<file path="config.mk">
export PLATFORM = ihp-sg13g2
export DESIGN_NAME = controle_pilha
export DESIGN_NICKNAME = d
export VERILOG_FILES = /design/src/rtl/controle_pilha.sv
export SDC_FILE = /design/constraint.sdc
export NUM_CORES = 1
export LEC_CHECK = 0
export BUFFER_PORTS_ARGS = -buffer_cell sg13g2_buf_4
export CAP_MARGIN = 20
export CELL_PAD_IN_SITES_DETAIL_PLACEMENT = 1
export CELL_PAD_IN_SITES_GLOBAL_PLACEMENT = 1
export CORE_MARGIN = 22
export CORE_UTILIZATION = 40
export CTS_CLUSTER_SIZE = 5
export DETAILED_ROUTE_END_ITERATION = 8
export PLACE_DENSITY = 0.89
export SLEW_MARGIN = 0
export SYNTH_ARGS = -nofsm -noshare
export SYNTH_HDL_FRONTEND = slang
export SYNTH_SLANG_ARGS = --single-unit
export TNS_END_PERCENT = 1
</file>
<file path="constraint.sdc">
create_clock -name clk -period 1.26 [get_ports clk]
set_input_delay 0.189 -clock clk [delete_from_list [all_inputs] [get_ports clk]]
set_output_delay 0.189 -clock clk [all_outputs]
set_load 0.05 [all_outputs]
</file>
<file path="src/rtl/controle_pilha.sv">
`default_nettype none
// ============================================================================
// Module      : controle_pilha
// Description : Command sequencer for a stack/ALU datapath. Accepts NOP,
//               PUSH, POP and EXEC commands through a valid/ready handshake,
//               then drives the push/pop/load strobes that move operands
//               between the stack and the ALU, tracking stack occupancy.
// Ports       : clk, rstn                  - clock, async active-low reset
//               cmd_valid/cmd_ready        - command handshake
//               cmd_op/cmd_data/cmd_opcode - command code, PUSH immediate,
//                                            ALU opcode
//               push/pop/load, din, opcode - registered datapath controls
//               s_ula, carryout, outpilha  - datapath results
//               result, carry              - last captured value / carry
//               done, err                  - one-cycle completion / reject
//               count                      - stack occupancy
// Revision    : 1.0 - initial release
// ============================================================================
module controle_pilha #(
   parameter int DEPTH = 8
) (
   input  logic       clk,
   input  logic       rstn,
   input  logic       cmd_valid,
   output logic       cmd_ready,
   input  logic [1:0] cmd_op,
   input  logic [7:0] cmd_data,
   input  logic [4:0] cmd_opcode,
   output logic       push,
   output logic       pop,
   output logic       load,
   output logic [7:0] din,
   output logic [4:0] opcode,
   input  logic [7:0] s_ula,
   input  logic       carryout,
   input  logic [7:0] outpilha,
   output logic [7:0] result,
   output logic       carry,
   output logic       done,
   output logic       err,
   output logic [3:0] count
);

   localparam logic [3:0] c_DEPTH = 4'(DEPTH);

   localparam logic [1:0] c_OP_NOP  = 2'b00;
   localparam logic [1:0] c_OP_PUSH = 2'b01;
   localparam logic [1:0] c_OP_POP  = 2'b10;
   localparam logic [1:0] c_OP_EXEC = 2'b11;

   typedef enum logic [3:0] {
      S_IDLE  = 4'd0,
      S_PUSH  = 4'd1,
      S_POP1  = 4'd2,
      S_LOAD1 = 4'd3,
      S_GAP1  = 4'd4,
      S_POP2  = 4'd5,
      S_LOAD2 = 4'd6,
      S_GAP2  = 4'd7,
      S_WB    = 4'd8,
      S_RD    = 4'd9,
      S_RDCAP = 4'd10
   } state_t;

   state_t r_state;
   state_t w_next;
   logic   w_accept;
   logic   w_done;
   logic   w_err;
   logic   w_push;
   logic   w_pop;
   logic   w_load;

   assign cmd_ready = (r_state == S_IDLE);
   assign w_accept  = cmd_valid && cmd_ready;

   always_comb begin
      w_next = r_state;
      w_done = 1'b0;
      w_err  = 1'b0;
      case (r_state)
         S_IDLE: begin
            if (w_accept) begin
               case (cmd_op)
                  c_OP_NOP: w_done = 1'b1;
                  c_OP_PUSH: begin
                     if (count < c_DEPTH) w_next = S_PUSH;
                     else begin w_err = 1'b1; w_done = 1'b1; end
                  end
                  c_OP_POP: begin
                     if (count != 4'd0) w_next = S_RD;
                     else begin w_err = 1'b1; w_done = 1'b1; end
                  end
                  c_OP_EXEC: begin
                     if (count >= 4'd2) w_next = S_POP1;
                     else begin w_err = 1'b1; w_done = 1'b1; end
                  end
                  default: w_next = S_IDLE;
               endcase
            end
         end
         S_PUSH:  begin w_next = S_IDLE; w_done = 1'b1; end
         S_RD:    w_next = S_RDCAP;
         S_RDCAP: begin w_next = S_IDLE; w_done = 1'b1; end
         S_POP1:  w_next = S_LOAD1;
         S_LOAD1: w_next = S_GAP1;
         S_GAP1:  w_next = S_POP2;
         S_POP2:  w_next = S_LOAD2;
         S_LOAD2: w_next = S_GAP2;
         S_GAP2:  w_next = S_WB;
         S_WB:    begin w_next = S_IDLE; w_done = 1'b1; end
         default: w_next = S_IDLE;
      endcase
   end

   // Strobes are decoded from the next state and registered, so each strobe
   // is high exactly during the cycle spent in its state.
   assign w_push = (w_next == S_PUSH) || (w_next == S_WB);
   assign w_pop  = (w_next == S_POP1) || (w_next == S_POP2) || (w_next == S_RD);
   assign w_load = (w_next == S_LOAD1) || (w_next == S_LOAD2);

   always_ff @(posedge clk or negedge rstn) begin
      if (!rstn) begin
         r_state <= S_IDLE;
         push    <= 1'b0;
         pop     <= 1'b0;
         load    <= 1'b0;
         din     <= 8'd0;
         opcode  <= 5'd0;
         result  <= 8'd0;
         carry   <= 1'b0;
         done    <= 1'b0;
         err     <= 1'b0;
         count   <= 4'd0;
      end else begin
         r_state <= w_next;
         push    <= w_push;
         pop     <= w_pop;
         load    <= w_load;
         done    <= w_done;
         err     <= w_err;

         if (w_accept && (cmd_op == c_OP_EXEC)) opcode <= cmd_opcode;
         if ((r_state == S_IDLE) && (w_next == S_PUSH)) din <= cmd_data;

         // Both operands are loaded by the end of GAP2; the ALU result is
         // captured here and written back during WB.
         if (r_state == S_GAP2) begin
            result <= s_ula;
            carry  <= carryout;
            din    <= s_ula;
         end
         if (r_state == S_RDCAP) result <= outpilha;

         if (((r_state == S_PUSH) || (r_state == S_WB)) && (count < c_DEPTH))
            count <= count + 4'd1;
         else if (((r_state == S_POP1) || (r_state == S_POP2) ||
                   (r_state == S_RDCAP)) && (count != 4'd0))
            count <= count - 4'd1;
      end
   end

endmodule
`default_nettype wire

</file>
<file path="ihp-sg13g2_excerpts/config.mk">
# Excerpt of ihp-sg13g2/config.mk
# The design's config.mk overrides what is set with ?=.
export DONT_USE_CELLS += \
sg13g2_lgcp_1 \
sg13g2_sighold \
sg13g2_slgcp_1 \
sg13g2_dfrbp_2
export IO_PLACER_V ?= Metal2
export IO_PLACER_H ?= Metal3
export MIN_ROUTING_LAYER    ?= Metal2
export MAX_ROUTING_LAYER    ?= Metal5
</file>
<file path="ihp-sg13g2_excerpts/tech.lef">
# Excerpt of ihp-sg13g2/lef/sg13g2_tech.lef
LAYER Metal1
  TYPE ROUTING ;
  DIRECTION HORIZONTAL ;
  PITCH 0.42 ;
  WIDTH 0.16 ;
END Metal1
LAYER Metal2
  TYPE ROUTING ;
  DIRECTION VERTICAL ;
  PITCH 0.48 ;
  WIDTH 0.20 ;
END Metal2
LAYER Metal3
  TYPE ROUTING ;
  DIRECTION HORIZONTAL ;
  PITCH 0.42 ;
  WIDTH 0.20 ;
END Metal3
LAYER Metal4
  TYPE ROUTING ;
  DIRECTION VERTICAL ;
  PITCH 0.48 ;
  WIDTH 0.20 ;
END Metal4
LAYER Metal5
  TYPE ROUTING ;
  DIRECTION HORIZONTAL ;
  PITCH 0.42 ;
  WIDTH 0.20 ;
END Metal5
# Excerpt of ihp-sg13g2/lef/sg13g2_stdcell.lef
SITE CoreSite
  CLASS CORE ;
  SIZE 0.48 BY 3.78 ;
END CoreSite
</file>
<file path="ihp-sg13g2_excerpts/setRC.tcl">
# Excerpt of ihp-sg13g2/setRC.tcl
# kohm/um and pF/um, for estimates until the routed wires are extracted.
set_layer_rc -layer Metal2 -resistance 2.53519E-03 -capacitance 1.69121E-04
set_layer_rc -layer Metal3 -resistance 1.54329E-03 -capacitance 1.82832E-04
set_layer_rc -layer Metal4 -resistance 6.31424E-04 -capacitance 1.66454E-04
set_layer_rc -layer Metal5 -resistance 6.84051E-04 -capacitance 8.57431E-05
set_wire_rc -signal -resistance 2.07259E-03 -capacitance 1.73072E-04
set_wire_rc -clock -resistance 2.48603E-03 -capacitance 1.44812E-04
</file>
<file path="ihp-sg13g2_excerpts/cells.lib">
/* Excerpt of the cell library that the flow read, with its values unchanged. It holds, for a
   selection of cell families, the type with the most instances after synthesis of the first run.
   Some cells of the worst setup path after layout of the first run are included. Some of that
   path's arcs have their delay table, with only the index points near the path's slews and loads.
   Where several tables fit an arc's edges, the slowest sets its delay; tables that set no delay on
   this path are left out. Further tables are examples, with their first few index points only.
   Everything else is left out. */
/* ihp-sg13g2/lib/sg13g2_stdcell_typ_1p20V_25C.lib */
library (sg13g2_stdcell_typ_1p20V_25C) {
  delay_model : table_lookup;
  capacitive_load_unit (1,pf);
  leakage_power_unit : "1pW";
  time_unit : "1ns";
  voltage_unit : "1V";
  nom_temperature : 25;
  nom_voltage : 1.2;
  operating_conditions (sg13g2_stdcell_typ_1p20V_25C) {
    process : 1;
    temperature : 25;
    voltage : 1.2;
  }
  power_lut_template (POWER_7x7ds1) {
    variable_1 : input_transition_time;
    variable_2 : total_output_net_capacitance;
  }
  lu_table_template (TIMING_DELAY_7x7ds1) {
    variable_1 : input_net_transition;
    variable_2 : total_output_net_capacitance;
  }
  power_lut_template (passive_POWER_7x1ds1) {
    variable_1 : input_transition_time;
  }
  cell (sg13g2_a21oi_1) {
    area : 9.072;
    pin (Y) {
      direction : "output";
      function : "!((A1*A2)+B1)";
      max_capacitance : 0.3;
      timing () {
        related_pin : "A1";
        timing_sense : negative_unate;
        timing_type : combinational;
        cell_fall (TIMING_DELAY_7x7ds1) {
          index_1 ("0.0186, 0.0966, 0.174");
          index_2 ("0.001, 0.0234");
          values ( \
            "0.0394872, 0.134277", \
            "0.0686326, 0.176287", \
            "0.0868663, 0.213236" \
          );
        }
      }
    }
    pin (A1) {
      direction : "input";
      capacitance : 0.00301392;
    }
    pin (A2) {
      direction : "input";
      capacitance : 0.00304949;
    }
    pin (B1) {
      direction : "input";
      capacitance : 0.00287829;
    }
  }
  cell (sg13g2_a22oi_1) {
    area : 10.8486;
    cell_leakage_power : 138.865;
    pin (Y) {
      direction : "output";
      function : "!((A1*A2)+(B1*B2))";
      max_capacitance : 0.3;
      timing () {
        related_pin : "B1";
        timing_sense : negative_unate;
        timing_type : combinational;
        when : "(A1 * !A2)";
        cell_rise (TIMING_DELAY_7x7ds1) {
          index_1 ("0.0186, 0.0966");
          index_2 ("0.001, 0.0234");
          values ( \
            "0.0570122, 0.189285", \
            "0.0875936, 0.225227" \
          );
        }
      }
    }
    pin (A1) {
      direction : "input";
      capacitance : 0.00310361;
    }
    pin (A2) {
      direction : "input";
      capacitance : 0.00309569;
    }
    pin (B1) {
      direction : "input";
      capacitance : 0.00303787;
    }
    pin (B2) {
      direction : "input";
      capacitance : 0.00301539;
    }
  }
  cell (sg13g2_buf_1) {
    area : 7.2576;
    pin (X) {
      direction : "output";
      function : "A";
      max_capacitance : 0.3;
      timing () {
        related_pin : "A";
        timing_sense : positive_unate;
        timing_type : combinational;
        cell_rise (TIMING_DELAY_7x7ds1) {
          index_1 ("0.0966, 0.174, 0.3294");
          index_2 ("0.039, 0.0648");
          values ( \
            "0.192875, 0.26469", \
            "0.214343, 0.286279", \
            "0.246186, 0.317797" \
          );
        }
      }
    }
    pin (A) {
      direction : "input";
      capacitance : 0.00226339;
    }
  }
  cell (sg13g2_dfrbpq_1) {
    area : 48.9888;
    cell_leakage_power : 510.516;
    pin (Q) {
      direction : "output";
      function : "IQ";
      max_capacitance : 0.3;
    }
    pin (CLK) {
      direction : "input";
      capacitance : 0.00276968;
      internal_power () {
        rise_power (passive_POWER_7x1ds1) {
          index_1 ("0.0186, 0.0966, 0.174");
          values ( \
            "0.0110468, 0.0106605, 0.0106869" \
          );
        }
      }
    }
    pin (D) {
      direction : "input";
      capacitance : 0.00141962;
    }
    pin (RESET_B) {
      direction : "input";
      capacitance : 0.00508666;
    }
    ff (IQ,IQN) {
      clear : "RESET_B'";
      clocked_on : "CLK";
      next_state : "D";
    }
  }
  cell (sg13g2_dfrbpq_2) {
    area : 50.8032;
    pin (Q) {
      direction : "output";
      function : "IQ";
      max_capacitance : 0.6;
      timing () {
        related_pin : "CLK";
        timing_sense : non_unate;
        timing_type : rising_edge;
        cell_fall (TIMING_DELAY_7x7ds1) {
          index_1 ("0.0186, 0.0966");
          index_2 ("0.001, 0.0468");
          values ( \
            "0.166796, 0.229169", \
            "0.204373, 0.266674" \
          );
        }
      }
    }
    pin (CLK) {
      direction : "input";
      capacitance : 0.00277906;
    }
    pin (D) {
      direction : "input";
      capacitance : 0.00142328;
    }
    pin (RESET_B) {
      direction : "input";
      capacitance : 0.00513072;
    }
    ff (IQ,IQN) {
      clear : "RESET_B'";
      clocked_on : "CLK";
      next_state : "D";
    }
  }
  cell (sg13g2_nand2_1) {
    area : 7.2576;
    cell_leakage_power : 81.2456;
    pin (Y) {
      direction : "output";
      function : "!(A*B)";
      max_capacitance : 0.3;
      internal_power () {
        related_pin : "B";
        rise_power (POWER_7x7ds1) {
          index_1 ("0.0186, 0.0966, 0.174");
          index_2 ("0.001, 0.0234, 0.039");
          values ( \
            "0.00191815, 0.00206323, 0.00203896", \
            "0.00176814, 0.00192937, 0.00193448", \
            "0.00188254, 0.00186873, 0.00190522" \
          );
        }
      }
    }
    pin (A) {
      direction : "input";
      capacitance : 0.00288593;
    }
    pin (B) {
      direction : "input";
      capacitance : 0.00297812;
    }
  }
  cell (sg13g2_o21ai_1) {
    area : 9.072;
    pin (Y) {
      direction : "output";
      function : "!((A1+A2)*B1)";
      max_capacitance : 0.3;
      timing () {
        related_pin : "A2";
        timing_sense : negative_unate;
        timing_type : combinational;
        cell_rise (TIMING_DELAY_7x7ds1) {
          index_1 ("0.0186, 0.0966, 0.174");
          index_2 ("0.001, 0.0234, 0.039");
          values ( \
            "0.0584838, 0.216364, 0.323736", \
            "0.0878974, 0.251992, 0.359716", \
            "0.108542, 0.286795, 0.394957" \
          );
        }
      }
      timing () {
        related_pin : "B1";
        timing_sense : negative_unate;
        timing_type : combinational;
        when : "(!A1 * A2)";
        cell_fall (TIMING_DELAY_7x7ds1) {
          index_1 ("0.0966, 0.174, 0.3294");
          index_2 ("0.001, 0.0234");
          values ( \
            "0.0513187, 0.164905", \
            "0.0623565, 0.198658", \
            "0.0764785, 0.250706" \
          );
        }
      }
    }
    pin (A1) {
      direction : "input";
      capacitance : 0.00337155;
    }
    pin (A2) {
      direction : "input";
      capacitance : 0.0033406;
    }
    pin (B1) {
      direction : "input";
      capacitance : 0.00320963;
    }
  }
  cell (sg13g2_or3_1) {
    area : 12.7008;
    pin (X) {
      direction : "output";
      function : "(A+B+C)";
      max_capacitance : 0.3;
      timing () {
        related_pin : "A";
        timing_sense : positive_unate;
        timing_type : combinational;
        cell_fall (TIMING_DELAY_7x7ds1) {
          index_1 ("0.0186, 0.0966, 0.174");
          index_2 ("0.001, 0.0234, 0.039");
          values ( \
            "0.132965, 0.207909, 0.245782", \
            "0.159973, 0.235072, 0.273302", \
            "0.178827, 0.255109, 0.293378" \
          );
        }
      }
    }
    pin (A) {
      direction : "input";
      capacitance : 0.00259423;
    }
    pin (B) {
      direction : "input";
      capacitance : 0.00252763;
    }
    pin (C) {
      direction : "input";
      capacitance : 0.00240308;
    }
  }
}
</file>
Cells and area after synthesis of the first run, for the excerpt's cell types
Cells by type
  dfrbpq_1: count 35, total area 1714.6 sq um
  nand2_1: count 31, total area 225.0 sq um
  a22oi_1: count 18, total area 195.3 sq um
  a21oi_1: count 18, total area 163.3 sq um
  o21ai_1: count 17, total area 154.2 sq um
  buf_1: count 4, total area 29.0 sq um
  or3_1: count 3, total area 38.1 sq um
  types not in the excerpt (21): count 82, total area 867.3 sq um
  all cells: count 208, total area 3386.8 sq um

Cell delays on the worst setup path of the routed design of the first run
Extracted parasitics: loads include the wires, and delays are computed at the effective capacitance, not at the whole load.
Start of the path
  path kind: reg2reg
  clock arrival at the launching flip-flop: 0.2251 ns
Arc by arc
  dfrbpq_2: arc CLK to Q, edges rise to fall, wire delay to the input 0.0000 ns, input transition 0.0404 ns, output load 0.0123 pF, cell delay 0.1926 ns, output arrival 0.4177 ns
  or3_1: arc A to X, edges fall to fall, wire delay to the input 0.0001 ns, input transition 0.0322 ns, output load 0.0236 pF, cell delay 0.2130 ns, output arrival 0.6309 ns
  o21ai_1: arc A2 to Y, edges fall to rise, wire delay to the input 0.0003 ns, input transition 0.0934 ns, output load 0.0103 pF, cell delay 0.1546 ns, output arrival 0.7857 ns
  buf_1: arc A to X, edges rise to rise, wire delay to the input 0.0001 ns, input transition 0.1382 ns, output load 0.0395 pF, cell delay 0.2055 ns, output arrival 0.9913 ns
  a21oi_1: arc A1 to Y, edges rise to fall, wire delay to the input 0.0006 ns, input transition 0.1665 ns, output load 0.0041 pF, cell delay 0.1022 ns, output arrival 1.0941 ns
  a22oi_1: arc B1 to Y, edges fall to rise, wire delay to the input 0.0000 ns, input transition 0.0682 ns, output load 0.0115 pF, cell delay 0.1399 ns, output arrival 1.2340 ns
  o21ai_1: arc B1 to Y, edges rise to fall, wire delay to the input 0.0002 ns, input transition 0.1338 ns, output load 0.0033 pF, cell delay 0.0694 ns, output arrival 1.3037 ns
At the end point
  data arrival time: 1.3037 ns
  required time: 1.3674 ns
  path slack: 0.0637 ns

==> summary.md, run 1 <==
| Metric | Value |
|---|---|
| Initial core utilization | `0.407` |
| Diodes inserted | `0` |
| Synthesized Nets | `243` |
| # rows | `24` |
| Global-route wire length before repair | `13.5 mm` |
| Core ar. | `8320 um2` |
| Register Area | `1720 um2` |
| Layout cell share with drive strength beyond 1 | `0.306` |
| CTS sink cnt | `35` |
| Final slew viol count | `0` |
| Routed wl Metal3 | `3.98 mm` |
| Cell Pwr Density | `1120 nW/um2` |
| Crit path launch type | `register` |
| DR vias/cell | `6.09` |
| RR Endpoint | `din[1]` |
| Final Hold Viols | `0` |
| Metal2 WL | `5.13 mm` |
| Outcome | `complete, no violations` |
| YS warnings | `1` |
| Synth Instances | `208` |
| Setup violations, final | `0` |
| Total track usage | `0.0692` |
| CTS H-Tree Depth | `3` |
| Initial antenna violation count | `0` |
| Worst reg2reg startpoint | `count[3]` |
| Leak | `232 nW` |
| DRT Pass-1 Iters | `4` |
| Actual slew at the worst max-slew pin | `0.237 ns` |
| I/O pins | `67` |
| Global route overflow | `0` |
| Final HPWL DP | `7.58 mm` |
| Yosys reg bits | `35` |
| Seq/Total Area, Yosys | `0.506` |
| Mapped Area | `3390 um2` |
| Routed via count | `1869` |
| FMAX | `0.836 GHz` |
| Library cells used by synthesis | `28` |
| Fin crit period | `1.20 ns` |
| Wire per inst | `30.3 um` |
| Worst-Skew Late Latency | `0.23 ns` |
| Multi-input gate area | `1460 um2` |
| Hold Path Sink | `carry` |
| Initial drt markers | `109` |
| Reg clk slew, reported paths | `0.04 ns` |
| Die Wd | `136 um` |
| Num CTS Buffers | `9` |
| Maximum VDD drop | `7.64 mV` |
| Reg2Reg Setup Slack | `0.06 ns` |
| CP endpoint kind | `register` |
| Worst endpoint required time | `1.37 ns` |
| Vias in the first global route | `1918` |
| # Taps | `0` |
| Final Power | `5.15 mW` |
| Port Buffers | `66` |
| Hold Buf Count CTS | `0` |
| WS Path Type | `register to register` |
| CTS max path bufs | `2` |
| Die Y | `136 um` |
| Die area | `18500 um2` |
| Worst-path fanout max | `8` |
| CTS tree | `built` |
| Placed Area | `4380 um2` |
| Hold Path Depth | `2` |
| R2r worst-path depth | `6` |
| Placer Congestion | `0.536` |
| Finished Cell Area | `4620 um2` |
| WL final | `9.30 mm` |
| Slew headroom | `0.905` |
| Remaining antenna violation count after routing | `0` |
| Worst hold path class | `input port to register` |
| Synth-to-Final Area Change | `36.3%` |
| Max-cap violations | `0` |
| Worst EP arrival | `1.30 ns` |
| Pin count of the biggest net entering global routing | `9` |
| CTS Root Cell | `buf_4` |
| Ys flop type | `dfrbpq_1` |
| Hold_sp | `carryout` |
| Final net count | `337` |
| Max-fanout violation count | `0` |
| Clock skew | `0.00530 ns` |
| Tcrit/Tclk final | `0.949` |
| WL Metal4 | `184 um` |
| Filler cell count | `576` |
| Syn Area/Cell | `16.3 um2` |
| Post-route DRC | `0` |
## sequential cells by signal, indices dropped and copies added (netlist names)
register	flops
r_state	4
result	8
err	1
opcode	5
din	8
push	1
count	4
pop	1
carry	1
done	1
load	1
## layout make-up
cell class | instances | area share
repair buffers | 99 | 0.265
flip-flops and latches | 35 | 0.373
clock buffers | 11 | 0.0314
clock inverters | 5 | 0.00590
inverters | 7 | 0.00825
multi-input cells | 150 | 0.316
## worst max-delay path, cell delays in order, from the launching register on
cell      delay [ns]
dfrbpq_2        0.19
or3_1           0.21
o21ai_1         0.15
buf_1           0.21
a21oi_1         0.10
a22oi_1         0.14
o21ai_1         0.07
## per-layer routing
layer / up-vias / part of all wire / GRT usage
Metal1: 950 / - / -
Metal4: 0 / 0.020 / 0
Metal3: 38 / 0.43 / 0.105
Metal2: 881 / 0.55 / 0.182
Metal5: - / 0 / 0
## cells by family (layout without fill, tap and decap cells)
kind of cell / after synthesis / count (layout) / share of synthesized area
multiplexers: 6 / 6 / 0.0321
buffers and inverters: 23 / 122 / 0.0648
XOR/XNOR: 2 / 2 / 0.00857
AO/OA/AOI/OAI: 56 / 56 / 0.164
flip-flops: 35 / 35 / 0.506
AND/OR/NAND/NOR: 86 / 86 / 0.224
## power breakdown
part	internal (mW)	switching, mW
combinational	0.878	1.38
sequential	2.12	0.196
clock	0.291	0.284
## cells in the mapped netlist, drive strengths merged, types with 4 or more instances
| cell type | number | area, um2 |
|---|---|---|
| nor2 | 9 | 65.3 |
| nor2b | 7 | 63.5 |
| buf | 16 | 181 |
| or2 | 4 | 36.3 |
| mux2 | 6 | 109 |
| dfrbpq | 35 | 1710 |
| inv | 7 | 38.1 |
| or3 | 4 | 52.6 |
| nand3 | 11 | 99.8 |
| a22oi | 18 | 195 |
| o21ai | 17 | 154 |
| nor3 | 11 | 114 |
| nand2 | 32 | 236 |
| a21oi | 18 | 163 |
## worst max-delay path by stage
stage               start         to  slack [ns]  cells past startpoint
6_report         count[3]     din[1]        0.06                      6
5_1_grt        r_state[0]     din[4]       -0.01                      7
4_1_cts        r_state[0]  cmd_ready       0.005                      3
3_5_place_dp   r_state[3]   count[2]        0.03                      5
3_3_place_gp   r_state[3]   count[2]        0.04                      5
2_1_floorplan    count[2]       push       0.007                      7
## stage by stage
stage | hold slack [ns] | TNS (ns) | util | std cells | setup WS [ns]
global route | 0.122 | -0.0407 | 0.555 | 307 | -0.0113
finish | 0.151 | 0 | 0.555 | 307 | 0.0637
detailed placement | 0.282 | 0 | 0.527 | 287 | 0.0270
global placement | 0.272 | 0 | 0.527 | 287 | 0.0374
floorplan | 0.286 | 0 | - | 208 | 0.00701
CTS | 0.138 | 0 | 0.548 | 303 | 0.00482
## repair_timing
action / in CTS / in global routing
setup endpoints to repair: 2 / 9
gates resized for setup: 1 / 8
pin swaps: 2 / 3
setup buffers: 0 / 4
gates cloned: 0 / 0
## cells in the final DEF, fill, tap and decap left out, types with 2 or more instances in the layout
cell type	instances
nor2b_2	2
a22oi_1	18
or3_1	3
mux2_1	6
or2_1	4
nor3_2	2
nand3_1	11
and2_1	2
nor3_1	9
buf_1	27
o21ai_1	17
dfrbpq_2	4
nor2b_1	5
nand2b_1	3
nand2_1	31
dfrbpq_1	31
inv_1	12
buf_2	6
a221oi_1	2
a21oi_1	18
nor2_1	9
buf_4	77
No activity file was read; power rests on OpenSTA's default activity.
==> run 2, diff against run 1 <==
--- a/constraint.sdc
+++ b/constraint.sdc
@@ -3,2 +3,2 @@
 set_output_delay 0.189 -clock clk [all_outputs]
-set_load 0.05 [all_outputs]
+set_load 0.02 [all_outputs]
==> run 2 against run 1 <==
  * Final area fell by 1.4%
  * Flip-flop and latch count unchanged
  * Highest routed layer unchanged
  * Clock power fell by 7.1%
  * Sequential power barely moved
  * Count of clock-buffer cells in the layout shrank 2
  * Utilization shrank 0.79 points
  * Total power decreased by 10%
==> summary.md, run 2 (synthesis results as in run 1) <==
| Metric | Value |
|---|---|
| Outcome | `complete, no violations` |
| Total track usage | `0.0656 (-0.00361)` |
| Clock skew | `0.00416 ns (-0.00114 ns)` |
| Setup violations, final | `0 (unchanged)` |
| FMAX | `0.844 GHz (+0.98%)` |
| Vias in the first global route | `1878 (-2.1%)` |
| Most frequent cells in the layout | `buf_4, dfrbpq_1, nand2_1` |
| Global route overflow | `0 (unchanged)` |
| Total placed cells including tap cells | `284 (-1.0%)` |
| Port Buffers | `66 (unchanged)` |
| Core ar. | `8320 um2 (unchanged)` |
| Worst endpoint required time | `1.07 ns (-0.30 ns)` |
| Synth-to-Final Area Change | `34.3%` |
| Routed via count | `1777 (-4.9%)` |
| Layout cell share with drive strength beyond 1 | `0.286 (-0.0205)` |
| CP endpoint kind | `output port` |
| Crit path launch type | `register` |
| Wire per inst | `29.2 um (-3.7%)` |
| Initial antenna violation count | `0 (unchanged)` |
| Num CTS Buffers | `9 (unchanged)` |
| # Taps | `0 (unchanged)` |
| Post-route insts no fill | `301 (-2.0%)` |
| Largest regs | `din: 8 flops, result: 8 flops, opcode: 5 flops` |
| CTS H-Tree Depth | `3 (unchanged)` |
| Max-fanout violation count | `0 (unchanged)` |
| Pin count of the biggest net entering global routing | `9 (unchanged)` |
| Maximum VDD drop | `6.14 mV (-20%)` |
| Slew headroom | `0.866 (-0.0395)` |
| WL final | `8.78 mm (-5.6%)` |
| Final slew viol count | `0 (unchanged)` |
| PnR worst setup slack | `0.0753 ns (+0.0116 ns)` |
| Actual slew at the worst max-slew pin | `0.336 ns (+0.0991 ns)` |
| Reg clk slew, reported paths | `0.04 ns (about the same)` |
| Placement Setup Slack | `0.0552 ns (+0.0282 ns)` |
| Leak | `235 nW (+1.4%)` |
| I/O pins | `67 (unchanged)` |
| Final Core Density | `0.547 (-0.00785)` |
| Final HPWL DP | `7.28 mm (-4.0%)` |
| Die area | `18500 um2 (unchanged)` |
| Leading cell type in the layout, fill and taps excluded | `buf_4` |
| CTS Root Cell | `buf_4` |
| CTS tree | `built` |
| Final Hold Viols | `0 (unchanged)` |
| Cell Pwr Density | `1010 nW/um2 (-9.2%)` |
| CTS sink cnt | `35 (unchanged)` |
| Diodes inserted | `0 (unchanged)` |
| Hold slack | `0.160 ns (+0.00846 ns)` |
| Worst-path fanout max | `7 (-1)` |
| Initial drt markers | `75 (-31%)` |
| Worst-Skew Late Latency | `0.22 ns (about the same)` |
| DRT Pass-1 Iters | `4 (unchanged)` |
| CTS max path bufs | `2 (unchanged)` |
| Die Wd | `136 um (unchanged)` |
| Placer Congestion | `0.540 (+0.62%)` |
| Worst EP arrival | `1.00 ns (-0.30 ns)` |
| Fin crit period | `1.18 ns (-0.0116 ns)` |
| Remaining antenna violation count after routing | `0 (unchanged)` |
| Global-route wire length before repair | `12.9 mm (-4.4%)` |
| Initial core utilization | `0.407 (unchanged)` |
| Max-cap violations | `0 (unchanged)` |
| Die Y | `136 um (unchanged)` |
| Tcrit/Tclk final | `0.940 (-0.00921)` |
| # rows | `24 (unchanged)` |
| Post-route DRC | `0 (unchanged)` |
| DR vias/cell | `5.90 (-3.0%)` |
| Final net count | `333 (-1.2%)` |
| WS Path Type | `register to output port` |
| Setup_tns | `0 ns (unchanged)` |
| Worst hold path class | `input port to register` |
[run 2: final timing paths]
check                         startpoint         end  slack (ns)  cells past startpoint
setup / recovery              r_state[1]   cmd_ready        0.08                      3
hold / removal             cmd_opcode[3]   opcode[3]        0.16                      2
setup reg to reg              r_state[3]      din[5]        0.08                      6
hold reg to reg                result[4]   result[4]        0.29                      2
max in group asynchronous           rstn   result[6]        0.79                      2
min in group asynchronous           rstn  r_state[1]        0.18                      1
[run 2: report_power, final]
group          total (mW)  switching (mW)  internal [mW]
clock network       0.535           0.261          0.273
logic                1.77           0.920          0.851
registers            2.31           0.191           2.12
total                4.61            1.37           3.24
[run 2: timing repair]
action | CTS | global route
hold buffers | 0 | 0
pin swaps | 0 | 1
setup buffers | 0 | 3
resized for setup | 1 | 5
setup endpoints to repair | 1 | 13
[run 2: area by class of cell]
class	instances	area, um2
Clock buffer	9	131
Clock inverter	5	27.2
Fill cell	590	3770
Inverter	7	38.1
Multi-Input combinational cell	150	1460
Sequential cell	35	1720
Timing Repair Buffer	95	1180
[run 2: critical path, cell delays in order, from the launching register on]
cell,delay (ns)
dfrbpq_1,0.24
nor4_2,0.24
buf_4,0.18
buf_4,0.11
[run 2: metrics by stage]
stage / power, mW / instance area, um2
floorplan: 3.26 / 3390
global placement: 4.00 / 4350
detailed placement: 4.07 / 4350
CTS: 4.62 / 4510
global route: 4.87 / 4550
finish: 4.61 / 4550
[run 2: per-layer routing]
layer / wire [um] / track usage
Metal5: 0 / 0
Metal4: 306 / 0.00263
Metal3: 3870 / 0.0998
Metal2: 4600 / 0.169
==> run 3, diff against run 2 <==
Settings changed: CORE_ASPECT_RATIO from default to 0.7.
==> run 3 against run 2 <==
  * Register-to-register slack lost 0.03 ns
  * Flip-flop and latch count is the same
  * Critical path depth grew 3
  * Final cell count grew 2.3%
  * Highest routed layer unchanged
  * First-iteration DRC count grew 36%
  * Utilization grew 1.0 points
  * Setup slack lost 0.035 ns
  * Sequential share of layout area shrank 0.50 points
  * Critical path type is now register to register
  * Sequential power is essentially flat
  * Clock skew shrank 0.00054 ns
==> summary.md, run 3 (synthesis results as in run 1) <==
| Metric | Value |
|---|---|
| Tcrit/Tclk final | `0.968 (+0.0274)` |
| Outcome | `complete, no violations` |
| FMAX | `0.820 GHz (-2.8%)` |
| Diodes inserted | `0 (unchanged)` |
| CTS max path bufs | `2 (unchanged)` |
| Num CTS Buffers | `9 (unchanged)` |
| Register Area | `1720 um2 (unchanged)` |
| Worst EP arrival | `1.33 ns (+0.33 ns)` |
| Core ar. | `8270 um2 (-0.52%)` |
| R2r worst-path depth | `6 (unchanged)` |
| Leak | `230 nW (-2.4%)` |
| Synth-to-Final Area Change | `36.2%` |
| Global-route wire length before repair | `13.2 mm (+1.9%)` |
| Remaining antenna violation count after routing | `0 (unchanged)` |
| CP endpoint kind | `register` |
| # rows | `20 (-17%)` |
| Die area | `18600 um2 (+0.70%)` |
| Critical-path cell list | `or3_1, o21ai_1, buf_1, a21oi_1, a22oi_1, o21ai_1` |
| CTS H-Tree Depth | `3 (unchanged)` |
| Most common cell on crit path | `o21ai_1` |
| Die Y | `121 um (-11%)` |
| Multi-input gate area | `1460 um2 (unchanged)` |
| Port Buffers | `66 (unchanged)` |
| Largest regs | `din: 8 flops, result: 8 flops, opcode: 5 flops` |
| Global route overflow | `0 (unchanged)` |
| Metal2 WL | `4.49 mm (-2.5%)` |
| Final net count | `340 (+2.1%)` |
| Fin crit period | `1.22 ns (+0.0346 ns)` |
| Max-fanout violation count | `0 (unchanged)` |
| Max-cap violations | `0 (unchanged)` |
| Worst-path fanout max | `8 (+1)` |
| Routed via count | `1835 (+3.3%)` |
| Post-route DRC | `0 (unchanged)` |
| Worst-Skew Late Latency | `0.23 ns (about the same)` |
| Leading cell type in the layout, fill and taps excluded | `buf_4` |
| Placer Congestion | `0.544 (+0.87%)` |
| Slew headroom | `0.854 (-0.0116)` |
| Layout cell share with drive strength beyond 1 | `0.289 (+0.00325)` |
| Final Hold Viols | `0 (unchanged)` |
| Worst hold path class | `input port to register` |
| Worst endpoint required time | `1.37 ns (+0.30 ns)` |
| WL final | `8.66 mm (-1.4%)` |
| Final slew viol count | `0 (unchanged)` |
| Most frequent cells in the layout | `buf_4, dfrbpq_1, nand2_1` |
| Total track usage | `0.0663 (+0.000768)` |
| Routed wl Metal3 | `4.06 mm (+4.9%)` |
| Cell Pwr Density | `1010 nW/um2 (-0.34%)` |
| Pin count of the biggest net entering global routing | `9 (unchanged)` |
| Reg clk slew, reported paths | `0.04 ns (about the same)` |
| Wire per inst | `28.1 um (-3.6%)` |
| WL Metal4 | `111 um (-64%)` |
| Hold Path Depth | `2 (unchanged)` |
| Slowest stage cell, crit path | `or3_1` |
| CTS Root Cell | `buf_4` |
| Vias in the first global route | `1976 (+5.2%)` |
| Placed Area | `4390 um2 (+0.83%)` |
| Setup violations, final | `0 (unchanged)` |
| Hold Buf Count CTS | `0 (unchanged)` |
| # Taps | `0 (unchanged)` |
| Finished Cell Area | `4610 um2 (+1.4%)` |
| DRT Pass-1 Iters | `4 (unchanged)` |
| Hold_sp | `cmd_opcode[0]` |
| Initial antenna violation count | `0 (unchanged)` |
| Final HPWL DP | `7.05 mm (-3.1%)` |
| CTS sink cnt | `35 (unchanged)` |
| Reg2Reg Setup Slack | `0.04 ns (-0.03 ns)` |
| Critical Path Max Stage Delay | `0.22 ns (-0.02 ns)` |
| WS Path Type | `register to register` |
| Worst reg2reg startpoint | `count[3]` |
| Clock skew | `0.00362 ns (-0.000544 ns)` |
| Hold slack | `0.142 ns (-0.0179 ns)` |
| DR vias/cell | `5.96 (+0.92%)` |
| Final Power | `4.66 mW (+1.0%)` |
| Initial drt markers | `102 (+36%)` |
| Final Core Density | `0.557 (+0.0103)` |
| Actual slew at the worst max-slew pin | `0.365 ns (+0.0290 ns)` |
| Die Wd | `154 um (+13%)` |
| Crit path launch type | `register` |
| Filler cell count | `566 (-4.1%)` |
| Maximum VDD drop | `14.8 mV (+140%)` |
| I/O pins | `67 (unchanged)` |
| Hold Path Sink | `opcode[0]` |
| CTS tree | `built` |
| RR Endpoint | `din[4]` |
| Initial core utilization | `0.409 (+0.00214)` |
[run 3: critical path, delay by kind of cell, from the launching register on]
kind | cells | cell delay (ns)
compound gates | 4 | 0.46
buf+inv | 1 | 0.21
simple gates | 1 | 0.22
flops | 1 | 0.21
[run 3: layout make-up]
type | count | area share
Clock buffer | 9 | 0.0283
Inverter | 7 | 0.00826
Sequential cell | 35 | 0.372
Timing Repair Buffer | 102 | 0.269
Clock inverter | 5 | 0.00590
Multi-Input combinational cell | 150 | 0.316
[run 3: per-stage QoR]
stage               cells  setup TNS [ns]  worst slack, ns
floorplan             208               0           0.0701
global placement      288               0           0.0825
detailed placement    288               0           0.0718
CTS                   302               0          0.00379
global route          308        -0.00718         -0.00452
finish                308               0           0.0407
[run 3: how the worst max path moves through the flow]
| stage | from | endpoint | cells past startpoint |
|---|---|---|---|
| after floorplan | count[3] | din[0] | 8 |
| after global placement | r_state[3] | count[2] | 5 |
| after detailed placement | r_state[3] | count[2] | 5 |
| after CTS | r_state[3] | cmd_ready | 3 |
| after global routing | count[3] | din[4] | 6 |
| final | count[3] | din[4] | 6 |
[run 3: timing repair]
action | in CTS | in global routing
gates resized for setup | 1 | 3
setup buffers | 0 | 6
pin swaps | 0 | 2
endpoints found under the setup margin | 1 | 5
[run 3: power breakdown]
part	switching [mW]	internal, mW
registers	0.179	2.12
logic	0.952	0.869
clock network	0.271	0.273
[run 3: routing by layer]
layer   up-vias  global-route usage  part of all wire
Metal4        0                   0             0.013
Metal1      952                   -                 -
Metal3       21               0.109              0.47
Metal2      862               0.164              0.52
Metal5        -                   0                 0
